--- src/rtl/ias_pkg.sv ---
// Shared encodings for the iterative add/sub (IAS) sequencing controller.
// Configuration macro used by the files of this block: IAS_ABORT_EN.
package ias_pkg;

    typedef enum logic [1:0] {
        ST_IDLE   = 2'd0,
        ST_START  = 2'd1,
        ST_CALC   = 2'd2,
        ST_FINISH = 2'd3
    } ias_state_t;

    localparam logic IAS_ADD = 1'b1;
    localparam logic IAS_SUB = 1'b0;

    // Step counter width; a single-step build still needs a 1-bit counter.
    function automatic int ias_cnt_w(input int n_steps);
        return ($clog2(n_steps) > 0) ? $clog2(n_steps) : 1;
    endfunction

endpackage

--- src/rtl/ias_seq_ctrl_if.sv ---
// Op/result handshake plus datapath strobes between the master, the controller and the IAS datapath.
// IAS_ABORT_EN adds the abort request line.
interface ias_seq_ctrl_if
    import ias_pkg::*;
#(
    parameter int N_STEPS = 4,
    parameter int CNT_W   = ias_cnt_w(N_STEPS)
) ();

    logic               val_op;
    logic [N_STEPS-1:0] a_s;
    logic               op_ack;
    logic               op_rdy;
    logic               res_ack;
    logic               reg_en_1;
    logic               reg_en_2;
    logic               add_sub;
    logic [CNT_W-1:0]   step_idx;
    logic               busy;
    logic               sen;
`ifdef IAS_ABORT_EN
    logic               abort;
`endif

    modport master (
`ifdef IAS_ABORT_EN
        output abort,
`endif
        output val_op, a_s, res_ack, sen,
        input  op_ack, op_rdy, reg_en_1, reg_en_2, add_sub, step_idx, busy
    );

    modport slave (
`ifdef IAS_ABORT_EN
        input  abort,
`endif
        input  val_op, a_s, res_ack, sen,
        output op_ack, op_rdy, reg_en_1, reg_en_2, add_sub, step_idx, busy
    );

endinterface

--- src/rtl/ias_step_cnt.sv ---
// CALC step counter: cleared on START, advances while enabled, saturates on the last step.
module ias_step_cnt
    import ias_pkg::*;
#(
    parameter int N_STEPS = 4,
    parameter int CNT_W   = ias_cnt_w(N_STEPS)
) (
    input  logic             clk,
    input  logic             reset_n,
    input  logic             i_clear,
    input  logic             i_enable,
    output logic [CNT_W-1:0] o_count,
    output logic             o_last
);

    logic [CNT_W-1:0] r_count;

    assign o_last  = (r_count == CNT_W'(N_STEPS - 1));
    assign o_count = r_count;

    always_ff @(posedge clk or negedge reset_n) begin
        if (!reset_n) begin
            r_count <= '0;
        end else if (i_clear) begin
            r_count <= '0;
        end else if (i_enable && !o_last) begin
            r_count <= r_count + 1'b1;
        end
    end

endmodule

--- src/rtl/ias_seq_ctrl.sv ---
// IAS sequencing controller: IDLE -> START -> N_STEPS x CALC -> FINISH, frozen while sen=1.
// Optional cancel path built when IAS_ABORT_EN is defined.
module ias_seq_ctrl
    import ias_pkg::*;
#(
    parameter int N_STEPS = 4,
    parameter int CNT_W   = ias_cnt_w(N_STEPS)
) (
    input  logic             clk,
    input  logic             reset_n,
    ias_seq_ctrl_if.slave    bus
);

    ias_state_t         r_state;
    ias_state_t         w_state_next;
    logic [N_STEPS-1:0] r_mask;
    logic [CNT_W-1:0]   w_count;
    logic               w_last;
    logic               w_clear;
    logic               w_enable;

    logic               w_op_ack;
    logic               w_op_rdy;
    logic               w_reg_en_1;
    logic               w_reg_en_2;
    logic               w_add_sub;
    logic [CNT_W-1:0]   w_step_idx;
    logic               w_busy;

    // Counter and mask only move when the scan chain is not holding the block.
    assign w_clear  = (r_state == ST_START) && !bus.sen;
    assign w_enable = (r_state == ST_CALC)  && !bus.sen;

    ias_step_cnt #(
        .N_STEPS (N_STEPS),
        .CNT_W   (CNT_W)
    ) u_step_cnt (
        .clk      (clk),
        .reset_n  (reset_n),
        .i_clear  (w_clear),
        .i_enable (w_enable),
        .o_count  (w_count),
        .o_last   (w_last)
    );

    always_ff @(posedge clk or negedge reset_n) begin
        if (!reset_n) begin
            r_state <= ST_IDLE;
        end else begin
            r_state <= w_state_next;
        end
    end

    always_ff @(posedge clk or negedge reset_n) begin
        if (!reset_n) begin
            r_mask <= '0;
        end else if (w_clear) begin
            r_mask <= bus.a_s;
        end
    end

    always_comb begin
        w_state_next = r_state;
        w_op_ack     = 1'b0;
        w_op_rdy     = 1'b0;
        w_reg_en_1   = 1'b0;
        w_reg_en_2   = 1'b0;
        w_add_sub    = IAS_ADD;
        w_step_idx   = '0;
        w_busy       = (r_state != ST_IDLE);

        case (r_state)
            ST_IDLE: begin
                if (bus.val_op) w_state_next = ST_START;
            end
            ST_START: begin
                w_op_ack     = !bus.sen;
                w_reg_en_1   = !bus.sen;
                w_state_next = ST_CALC;
            end
            ST_CALC: begin
                w_reg_en_2 = !bus.sen;
                w_add_sub  = r_mask[w_count];
                w_step_idx = w_count;
                if (w_last) w_state_next = ST_FINISH;
            end
            ST_FINISH: begin
                w_op_rdy = 1'b1;
                if (bus.res_ack) w_state_next = ST_IDLE;
            end
            default: w_state_next = ST_IDLE;
        endcase

`ifdef IAS_ABORT_EN
        if (bus.abort && (r_state != ST_IDLE)) w_state_next = ST_IDLE;
`endif

        // Scan freeze overrides every transition, including abort.
        if (bus.sen) w_state_next = r_state;
    end

    assign bus.op_ack   = w_op_ack;
    assign bus.op_rdy   = w_op_rdy;
    assign bus.reg_en_1 = w_reg_en_1;
    assign bus.reg_en_2 = w_reg_en_2;
    assign bus.add_sub  = w_add_sub;
    assign bus.step_idx = w_step_idx;
    assign bus.busy     = w_busy;

endmodule

--- src/flat_wrapper.sv ---
// flat-port wrapper written by rule: the top's interface ports become plain ports
module ias_seq_ctrl_flat import ias_pkg::*;
#(
    parameter int N_STEPS = 4,
    parameter int CNT_W   = ias_cnt_w(N_STEPS)
)
  (clk, reset_n, bus_val_op, bus_a_s, bus_res_ack, bus_sen, bus_op_ack, bus_op_rdy, bus_reg_en_1, bus_reg_en_2, bus_add_sub, bus_step_idx, bus_busy);
  ias_seq_ctrl_if #(.N_STEPS(N_STEPS), .CNT_W(CNT_W)) bus_i ();
  input  logic clk;
  input  logic reset_n;
  input wire logic [$bits(bus_i.val_op)-1:0] bus_val_op;
  input wire logic [$bits(bus_i.a_s)-1:0] bus_a_s;
  input wire logic [$bits(bus_i.res_ack)-1:0] bus_res_ack;
  input wire logic [$bits(bus_i.sen)-1:0] bus_sen;
  output wire logic [$bits(bus_i.op_ack)-1:0] bus_op_ack;
  output wire logic [$bits(bus_i.op_rdy)-1:0] bus_op_rdy;
  output wire logic [$bits(bus_i.reg_en_1)-1:0] bus_reg_en_1;
  output wire logic [$bits(bus_i.reg_en_2)-1:0] bus_reg_en_2;
  output wire logic [$bits(bus_i.add_sub)-1:0] bus_add_sub;
  output wire logic [$bits(bus_i.step_idx)-1:0] bus_step_idx;
  output wire logic [$bits(bus_i.busy)-1:0] bus_busy;
  assign bus_i.val_op = bus_val_op;
  assign bus_i.a_s = bus_a_s;
  assign bus_i.res_ack = bus_res_ack;
  assign bus_i.sen = bus_sen;
  assign bus_op_ack = bus_i.op_ack;
  assign bus_op_rdy = bus_i.op_rdy;
  assign bus_reg_en_1 = bus_i.reg_en_1;
  assign bus_reg_en_2 = bus_i.reg_en_2;
  assign bus_add_sub = bus_i.add_sub;
  assign bus_step_idx = bus_i.step_idx;
  assign bus_busy = bus_i.busy;
  ias_seq_ctrl #(.N_STEPS(N_STEPS), .CNT_W(CNT_W)) u_core (.clk(clk), .reset_n(reset_n), .bus(bus_i));
endmodule
--- config.mk ---
export PLATFORM = asap7
export DESIGN_NAME = ias_seq_ctrl_flat
export DESIGN_NICKNAME = d
export VERILOG_FILES = /design/src/rtl/ias_pkg.sv /design/src/rtl/ias_seq_ctrl_if.sv /design/src/rtl/ias_step_cnt.sv /design/src/rtl/ias_seq_ctrl.sv /design/src/flat_wrapper.sv
export SDC_FILE = /design/constraint.sdc
export NUM_CORES = 1
export LEC_CHECK = 0
export ABC_AREA = 1
export ABC_CLOCK_PERIOD_IN_PS = 404
export BUFFER_PORTS_ARGS = -buffer_cell BUFx4_ASAP7_75t_R
export CORE_UTILIZATION = 30
export CORNER = BC
export CTS_CLUSTER_SIZE = 12
export DETAILED_ROUTE_END_ITERATION = 12
export SETUP_SLACK_MARGIN = 5.0
export SYNTH_ARGS = -nofsm -noshare
export SYNTH_HDL_FRONTEND = slang
export SYNTH_HIERARCHICAL = 1
export SYNTH_MINIMUM_KEEP_SIZE = 0
export SYNTH_SLANG_ARGS = --single-unit
--- constraint.sdc ---
# times in ps, capacitances in fF
create_clock -name clk -period 404 [get_ports clk]
set_input_delay 121.2 -clock clk [delete_from_list [all_inputs] [get_ports clk]]
set_output_delay 121.2 -clock clk [all_outputs]
set_load 1 [all_outputs]
==> results.toml, run 1 <==
[synth]
syn_inst = 69
ys.warnings.count = 34
synth_top_area_share_pct = 32.40
synth_seq_area_share_pct = 32.40
ys_ff_latch = 8
ys_types = 19
netlist_area_sq_um = 9.360
synth_area_leaders = "DFFASRHQNx1 (32%), NOR2x1 (14%), OAI21x1 (7.5%)"
synth_area_leader_cell = "DFFASRHQNx1"
syn_area_per_cell_sq_um = 0.1357

[detailed_routing]
drcViolationCount = 0
drtPass1Iterations = 2
routed_via_density = 4.374
num_vias = 573
route.detailed.wl_per_inst_um = 1.046
drt_iter0_drc = 1
ant_nets = 0
routed_wl_um = 137

[clocking]
cts_setup_buffers = 0
cts_num_sinks = 8
cts_tree = "built"
postCtsHoldBufs = 0
path_clk_slew_ps = 12
cts-root-buf = "BUFx2"
numCtsBuffers = 3
htreeDepth = 1
cts_buffer_depth = 2
clock_latency_ps = 28
cts-resized-gates = 0

[timing]
rsz0062_at_grt = "no"
post-route-min-period_ps = 320.7
finalSetupViolCount = 0
finalWorstSetupSlack_ps = 83.25
finClkSkew_ps = 1.646
fin_tns_setup_ps = 0
relSlewSlack_pct = 65.68
hold_viol_final = 0
tightest_slew_ps = 109.8
min_period_over_period_pct = 79.39
slew_violations = 0
fmax_mhz = 3118

[place]
numPortBuffers = 16
dp_cells = 128
hpwl_um = 119
place.gp.congestion = 0.4580
place_ws_ps = 92.69

[floorplanning]
coreArea_sq_um = 29.74
die-width_um = 7.585
start_util_pct = 31.47
num_rows = 20
die_h_um = 7.585
dieArea_sq_um = 57.53
io_pins = 17

[worst_setup_path]
crit_fanout = 7
end_kind = "primary output"
crit_required_ps = 283
crit_path_start_kind = "flop"
criticalPathCategory = "reg2out"
worstPathArrival_ps = 200

[finish]
layout.nets = 102
layout_commonest_cell = "BUFx4"
seqCellArea_sq_um = 3.033
n_antenna_cell = 0
drive_gt1_share_pct = 38.46
fillers = 156
layout.cells.non_filler = 131
synthToLayoutAreaGrowth_pct = 29.91
layout_common_cells = "BUFx4 (16), NOR2x1 (15), DFFASRHQNx1 (8), TIEHIx1 (8), INVx1 (7)"
multi_input_area_sq_um = 5.059

[global_routing]
globalRoute.totalOverflow = 0
grt.total_usage_pct = 3.330
grt_start_max_net_pins = 13
grt_pass1_wl_um = 247
first_global_vias = 589

[power]
peakVddDrop_mv = 7.654
pwr_density_cell_nw_per_um2 = 19150
total_leakage_power_nw = 6.008
finalPower_mw = 0.2329

[run]
maxCapViolCount = 0

[min_path]
min_path_type = "reg2reg"

[run_status]
outcome = "completed"
logic make-up after synthesis:
| logic type | count (synthesis) | share of synthesized area (%) |
|---|---|---|
| compound gates | 12 | 14.33 |
| buf+inv | 14 | 12.62 |
| flops | 8 | 32.40 |
| other cells | 2 | 0.9346 |
| simple gates | 33 | 39.72 |
area by class of cell:
class | instances | area share (%)
clock buffer | 3 | 1.799
inverter | 11 | 5.755
multi-input combinational | 45 | 41.61
sequential | 8 | 24.94
tap | 40 | 9.592
tie | 8 | 2.878
timing repair buffer | 16 | 13.43
through the flow:
stage / hold slack, ps / instance area [sq um] / util [%]
after floorplan: 50.23 / 9.623 / -
after global placement: 53.27 / 11.94 / 40.15
after detailed placement: 53.04 / 11.94 / 40.15
after CTS: 53.10 / 12.16 / 40.88
after global routing: 54.21 / 12.16 / 40.88
final: 53.24 / 12.16 / 40.88
critical path, cell delays in order (launching register included):
cell	delay, ps
DFFASRHQNx1	84
NAND2x2	37
NOR2x1	24
BUFx4	26
final timing paths:
kind	from	to	slack (ps)	depth (start not counted)
max reg2reg	u_core/r_state[0]	u_core/u_step_cnt/o_count[0]	208	5
min	u_core/u_step_cnt/o_count[1]	u_core/u_step_cnt/o_count[1]	53	1
max in group asynchronous	reset_n	u_core/r_state[0]	300	1
min in group asynchronous	reset_n	u_core/u_step_cnt/o_count[0]	91	1
max	u_core/r_state[0]	bus_reg_en_2	83	3
min reg2reg	u_core/u_step_cnt/o_count[1]	u_core/u_step_cnt/o_count[1]	53	1
sequential cells by signal, indices dropped and copies added, names as in the netlist:
name / count
u_core/r_mask: 4
u_core/u_step_cnt/o_count: 2
u_core/r_state: 2
metal layers:
layer	vias to the layer above	GRT usage (%)	routed length [um]
M2	298	7.573	61
M7	-	0	0
M3	23	5.429	56
M5	0	1.456	5
M6	0	0	0
M4	8	2.210	13
M1	244	-	-
cell usage after synthesis, drive strengths merged:
cell / number
NAND3: 4
NAND2: 9
AO21: 4
AOI21: 2
NOR2: 19
TIEHI: 2
INV: 11
OAI21: 6
DFFASRHQN: 8
BUF: 3
NOR3: 1
power breakdown:
part	switching, mW	leakage, nW	internal, mW
clock	0.00999	0.130	0.00995
sequential	0.0323	0.906	0.0505
combinational	0.0684	4.97	0.0618
total	0.111	6.01	0.122
Note: power is estimated with default switching activity, not from simulation.
==> run 2: changes to the inputs <==
--- a/config.mk
+++ b/config.mk
@@ -6,7 +6,7 @@
 export NUM_CORES = 1
 export LEC_CHECK = 0
 export ABC_AREA = 1
-export ABC_CLOCK_PERIOD_IN_PS = 404
+export ABC_CLOCK_PERIOD_IN_PS = 320
 export BUFFER_PORTS_ARGS = -buffer_cell BUFx4_ASAP7_75t_R
 export CORE_UTILIZATION = 30
 export CORNER = BC
==> constraint.sdc (replaced) <==
# times in ps, capacitances in fF
create_clock -name clk -period 320 [get_ports clk]
set_input_delay 96 -clock clk [delete_from_list [all_inputs] [get_ports clk]]
set_output_delay 96 -clock clk [all_outputs]
set_load 1 [all_outputs]
==> run 2 against run 1 <==
Compared with the run above: die area stayed put; critical path depth is 1 higher; sequential power is 19% higher; routed wire length is 4.4% higher; clock-buffer cell count stayed put; non-clock buffer count is 1 higher; core utilization is 0.29 points higher; global-route usage hardly changed; via count is 0.52% higher; highest routed layer unchanged.
==> results.toml, run 2 (synthesis results as in run 1) <==
[worst_setup_path]
crit_path_start_kind = "flop"
crit_fanout = 7
cp-startpoint = "u_core/r_state[1]"
worstPathArrival_ps = 189
crit_required_ps = 224
r2r-start = "u_core/r_state[1]"
cp_num_buf_inv = 2
path_cells = "INVx2, NAND2x2, NOR2x1, BUFx4"
slowest_delay_ps = 75
cp_top_family = "flip-flops"
end_kind = "primary output"
criticalPathCategory = "reg2out"
cp_slowest_cell = "DFFASRHQNx1"

[clocking]
path_clk_slew_ps = 11
cts_setup_buffers = 0
cts-resized-gates = 0
cts-root-buf = "BUFx2"
cts_tree = "built"
numCtsBuffers = 3
cts_buffer_depth = 2
postCtsHoldBufs = 0
clock_latency_ps = 27
cts_num_sinks = 8
htreeDepth = 1

[timing]
fmax_mhz = 3506
min_period_over_period_pct = 89.13
tightest_slew_ps = 82.79
finalSetupViolCount = 0
rsz0062_at_grt = "no"
slew_violations = 0
post-route-min-period_ps = 285.2
hold_viol_final = 0
relSlewSlack_pct = 74.13
finClkSkew_ps = 1.416
fin_tns_setup_ps = 0

[power]
pwr_density_cell_nw_per_um2 = 24140
p_seq_share_pct = 33.3
peakVddDrop_mv = 9.181
total_leakage_power_nw = 6.079
p_switching_mw = 0.1406
p_clk_share_pct = 8.5
switching_share_pct = 47.55
intPower_mw = 0.1550
finalPower_mw = 0.2956
power_frac_comb_pct = 58.3

[global_routing]
globalRoute.totalOverflow = 0
grt_pass1_wl_um = 245
grt.total_usage_pct = 3.330
first_global_vias = 582
grt_start_max_net_pins = 13

[detailed_routing]
route.detailed.wl_per_inst_um = 1.083
dr_wl_m3_um = 67
wl_m4_um = 11
routed_via_density = 4.364
num_vias = 576
m2_length_um = 59
ant_nets = 0
drt_iter0_drc = 10
drtPass1Iterations = 2
drcViolationCount = 0
routed_wl_um = 143

[finish]
max_flop_register = "u_core/r_mask"
layout_commonest_cell = "BUFx4"
layout_common_cells = "BUFx4 (16), NOR2x1 (15), DFFASRHQNx1 (8), TIEHIx1 (8), INVx1 (7)"
drive_gt1_share_pct = 39.13
largest_register_ffs = 4
layout.nets = 103
fillers = 151
synthToLayoutAreaGrowth_pct = 30.85
stdcell_area_sq_um = 12.25
n_antenna_cell = 0

[run_status]
outcome = "completed"

[place]
numPortBuffers = 16
place.gp.congestion = 0.4577
hpwl_um = 124.3
dpl_cell_area_sq_um = 12.03

[floorplanning]
die-width_um = 7.585
start_util_pct = 31.47
die_h_um = 7.585
dieArea_sq_um = 57.53
io_pins = 17
num_rows = 20
coreArea_sq_um = 29.74

[run]
maxCapViolCount = 0

[min_path]
min_path_type = "reg2reg"
hold_start = "u_core/u_step_cnt/o_count[1]"
run 2: cell type report:
class | instances | area, sq um | share of cell area (%)
tie cells | 8 | 0.3499 | 2.857
flip-flops and latches | 8 | 3.033 | 24.76
multi-input cells | 45 | 5.059 | 41.31
repair buffers | 17 | 1.720 | 14.05
inverters | 11 | 0.6998 | 5.714
clock buffers | 3 | 0.2187 | 1.786
well taps | 40 | 1.166 | 9.524
run 2: power groups by stage:
| stage | logic (mW) | clock network [mW] | registers (mW) |
|---|---|---|---|
| 4_1_cts | 0.175 | 0.0256 | 0.0988 |
| 3_3_place_gp | 0.173 | 0 | 0.0993 |
| 5_1_grt | 0.181 | 0.0269 | 0.100 |
| 3_5_place_dp | 0.174 | 0 | 0.0995 |
| 6_report | 0.172 | 0.0250 | 0.0984 |
| 2_1_floorplan | 0.168 | 0 | 0.0832 |
run 2: metrics by stage:
stage	setup WS, ps	hold WS [ps]	cells	utilization (%)
final	34.80	52.78	132	41.18
after floorplan	91.70	50.23	75	-
after detailed placement	59.66	52.90	129	40.44
after global placement	59.53	53.24	129	40.44
after CTS	32.80	53.12	132	41.18
after global routing	27.76	53.83	132	41.18
run 2: final timing paths:
kind | slack [ps] | endpoint | cells after the start
min reg2reg | 53 | u_core/u_step_cnt/o_count[1] | 1
max in group asynchronous | 242 | u_core/r_mask[1] | 1
max reg2reg | 134 | u_core/u_step_cnt/o_count[0] | 6
min in group asynchronous | 66 | u_core/u_step_cnt/o_count[0] | 1
max | 35 | bus_reg_en_2 | 4
min | 53 | u_core/u_step_cnt/o_count[1] | 1
run 2: worst register-to-register path, delay by kind of cell, from the launching register on:
kind | cells | stage delay, ps
flip-flops | 1 | 75
buffers and inverters | 1 | 19
AND/OR/NAND/NOR | 5 | 78
run 2: layer usage:
metal / global-route usage (%) / share of wire (%)
M7: 0 / 0
M6: 0 / 0
M5: 1.383 / 3.5
M4: 1.853 / 7.7
M3: 6.080 / 47
M2: 7.180 / 41
==> run 3: changes to the inputs <==
--- a/config.mk
+++ b/config.mk
@@ -8,10 +8,11 @@
 export ABC_AREA = 1
 export ABC_CLOCK_PERIOD_IN_PS = 320
 export BUFFER_PORTS_ARGS = -buffer_cell BUFx4_ASAP7_75t_R
-export CORE_UTILIZATION = 30
+export CORE_UTILIZATION = 53
 export CORNER = BC
 export CTS_CLUSTER_SIZE = 12
 export DETAILED_ROUTE_END_ITERATION = 12
+export PLACE_DENSITY = 0.79
 export SETUP_SLACK_MARGIN = 5.0
 export SYNTH_ARGS = -nofsm -noshare
 export SYNTH_HDL_FRONTEND = slang
==> run 3 against run 2 <==
Compared with the run above: sequential share of layout area up 0.60 points; die area decreased by 33%; worst setup slack better by 1.2 ps; combinational power barely moved; design area decreased by 2.4%; fmax grew 0.41%; hold slack better by 0.63 ps; clock skew is 0.84 ps lower; register-to-register slack about the same; clock power is 3% lower; critical path type unchanged; largest cell class unchanged.
==> results.toml, run 3 (synthesis results as in run 1) <==
[run_status]
outcome = "completed"

[clocking]
cts_setup_buffers = 0
htreeDepth = 1
postCtsHoldBufs = 0
path_clk_slew_ps = 10
cts-root-buf = "BUFx2"
numCtsBuffers = 3
cts-resized-gates = 0
cts_tree = "built"
cts_num_sinks = 8
clock_latency_ps = 27
cts_buffer_depth = 2

[detailed_routing]
route.detailed.wl_per_inst_um = 1.057
routed_wl_um = 129
ant_nets = 0
drcViolationCount = 0
drt_iter0_drc = 7
drtPass1Iterations = 2
num_vias = 592
routed_via_density = 4.852

[floorplanning]
io_pins = 17
die-width_um = 6.202
coreArea_sq_um = 16.84
start_util_pct = 55.58
dieArea_sq_um = 38.46
num_rows = 15
die_h_um = 6.202

[worst_setup_path]
worstPathArrival_ps = 188
r2r-end = "u_core/u_step_cnt/o_count[0]"
end_kind = "primary output"
crit_path_start_kind = "flop"
cp-startpoint = "u_core/r_state[1]"
crit_required_ps = 224
r2r_cells = 6
criticalPathCategory = "reg2out"
path_cells = "INVx2, NAND2x2, NOR2x1, BUFx4"
cp_slowest_cell = "DFFASRHQNx1"
rrSetupSlack_ps = 135
crit_fanout = 7
crit_path_end = "bus_reg_en_2"
r2r-start = "u_core/r_state[1]"
slowest_delay_ps = 75

[place]
numPortBuffers = 16
dp_cells = 119
hpwl_um = 118.3
place_ws_ps = 59.96
dpl_cell_area_sq_um = 11.74
place.gp.congestion = 0.5061

[timing]
fin_tns_setup_ps = 0
hold_viol_final = 0
whs_ps = 53.40
min_period_over_period_pct = 88.76
tightest_slew_ps = 82.96
slew_violations = 0
relSlewSlack_pct = 74.08
finClkSkew_ps = 0.5716
rsz0062_at_grt = "no"
finalWorstSetupSlack_ps = 35.96
post-route-min-period_ps = 284.0
finalSetupViolCount = 0
fmax_mhz = 3521

[global_routing]
grt_pass1_wl_um = 222
first_global_vias = 575
grt_start_max_net_pins = 13
grt.total_usage_pct = 4.956
globalRoute.totalOverflow = 0

[finish]
post-route-util_pct = 71.00
layout_common_cells = "BUFx4 (16), NOR2x1 (15), DFFASRHQNx1 (8), TIEHIx1 (8), INVx1 (7)"
synthToLayoutAreaGrowth_pct = 27.73
stdcell_area_sq_um = 11.96
layout_commonest_cell = "BUFx4"
drive_gt1_share_pct = 39.13
n_antenna_cell = 0
largest_register_ffs = 4
layout.nets = 103
layout.cells.non_filler = 122
max_flop_register = "u_core/r_mask"

[power]
peakVddDrop_mv = 5.837
finalPower_mw = 0.2947
total_leakage_power_nw = 6.079
pwr_density_cell_nw_per_um2 = 24650

[min_path]
min_path_type = "reg2reg"

[run]
maxCapViolCount = 0
[run 3: cell counts in the layout (fill, tap and decap cells not counted)]
Identical to the previous run, type by type.
[run 3: layer usage]
metal	vias to the layer above	routed length (um)	track usage (%)
M4	14	10	2.108
M5	0	8	3.241
M3	30	61	8.653
M7	-	0	0
M1	246	-	-
M2	302	49	10.70
M6	0	0	0
[run 3: layout make-up]
cell class                 count  area [sq um]
timing repair buffer          17         1.720
fill                          97         4.884
sequential                     8         3.033
clock buffer                   3        0.2187
tie                            8        0.3499
tap                           30        0.8748
inverter                      11        0.6998
multi-input combinational     45         5.059
[run 3: where the power goes]
group          internal [mW]  switching (mW)
clock                 0.0125          0.0117
sequential            0.0637          0.0333
combinational         0.0785          0.0950
total                  0.155           0.140
[run 3: worst min-delay path by stage]
stage,from,cells past startpoint,end
5_1_grt,u_core/u_step_cnt/o_count[1],1,u_core/u_step_cnt/o_count[1]
6_report,u_core/u_step_cnt/o_count[1],1,u_core/u_step_cnt/o_count[1]
2_1_floorplan,u_core/u_step_cnt/o_count[1],1,u_core/u_step_cnt/o_count[1]
3_5_place_dp,u_core/u_step_cnt/o_count[1],1,u_core/u_step_cnt/o_count[1]
3_3_place_gp,u_core/u_step_cnt/o_count[1],1,u_core/u_step_cnt/o_count[1]
4_1_cts,u_core/u_step_cnt/o_count[1],1,u_core/u_step_cnt/o_count[1]
[run 3: critical path, delay by kind of cell, from the launching register on]
family                 cells  cell delay, ps
AND/OR/NAND/NOR            2              41
buffers and inverters      2              43
flip-flops                 1              75
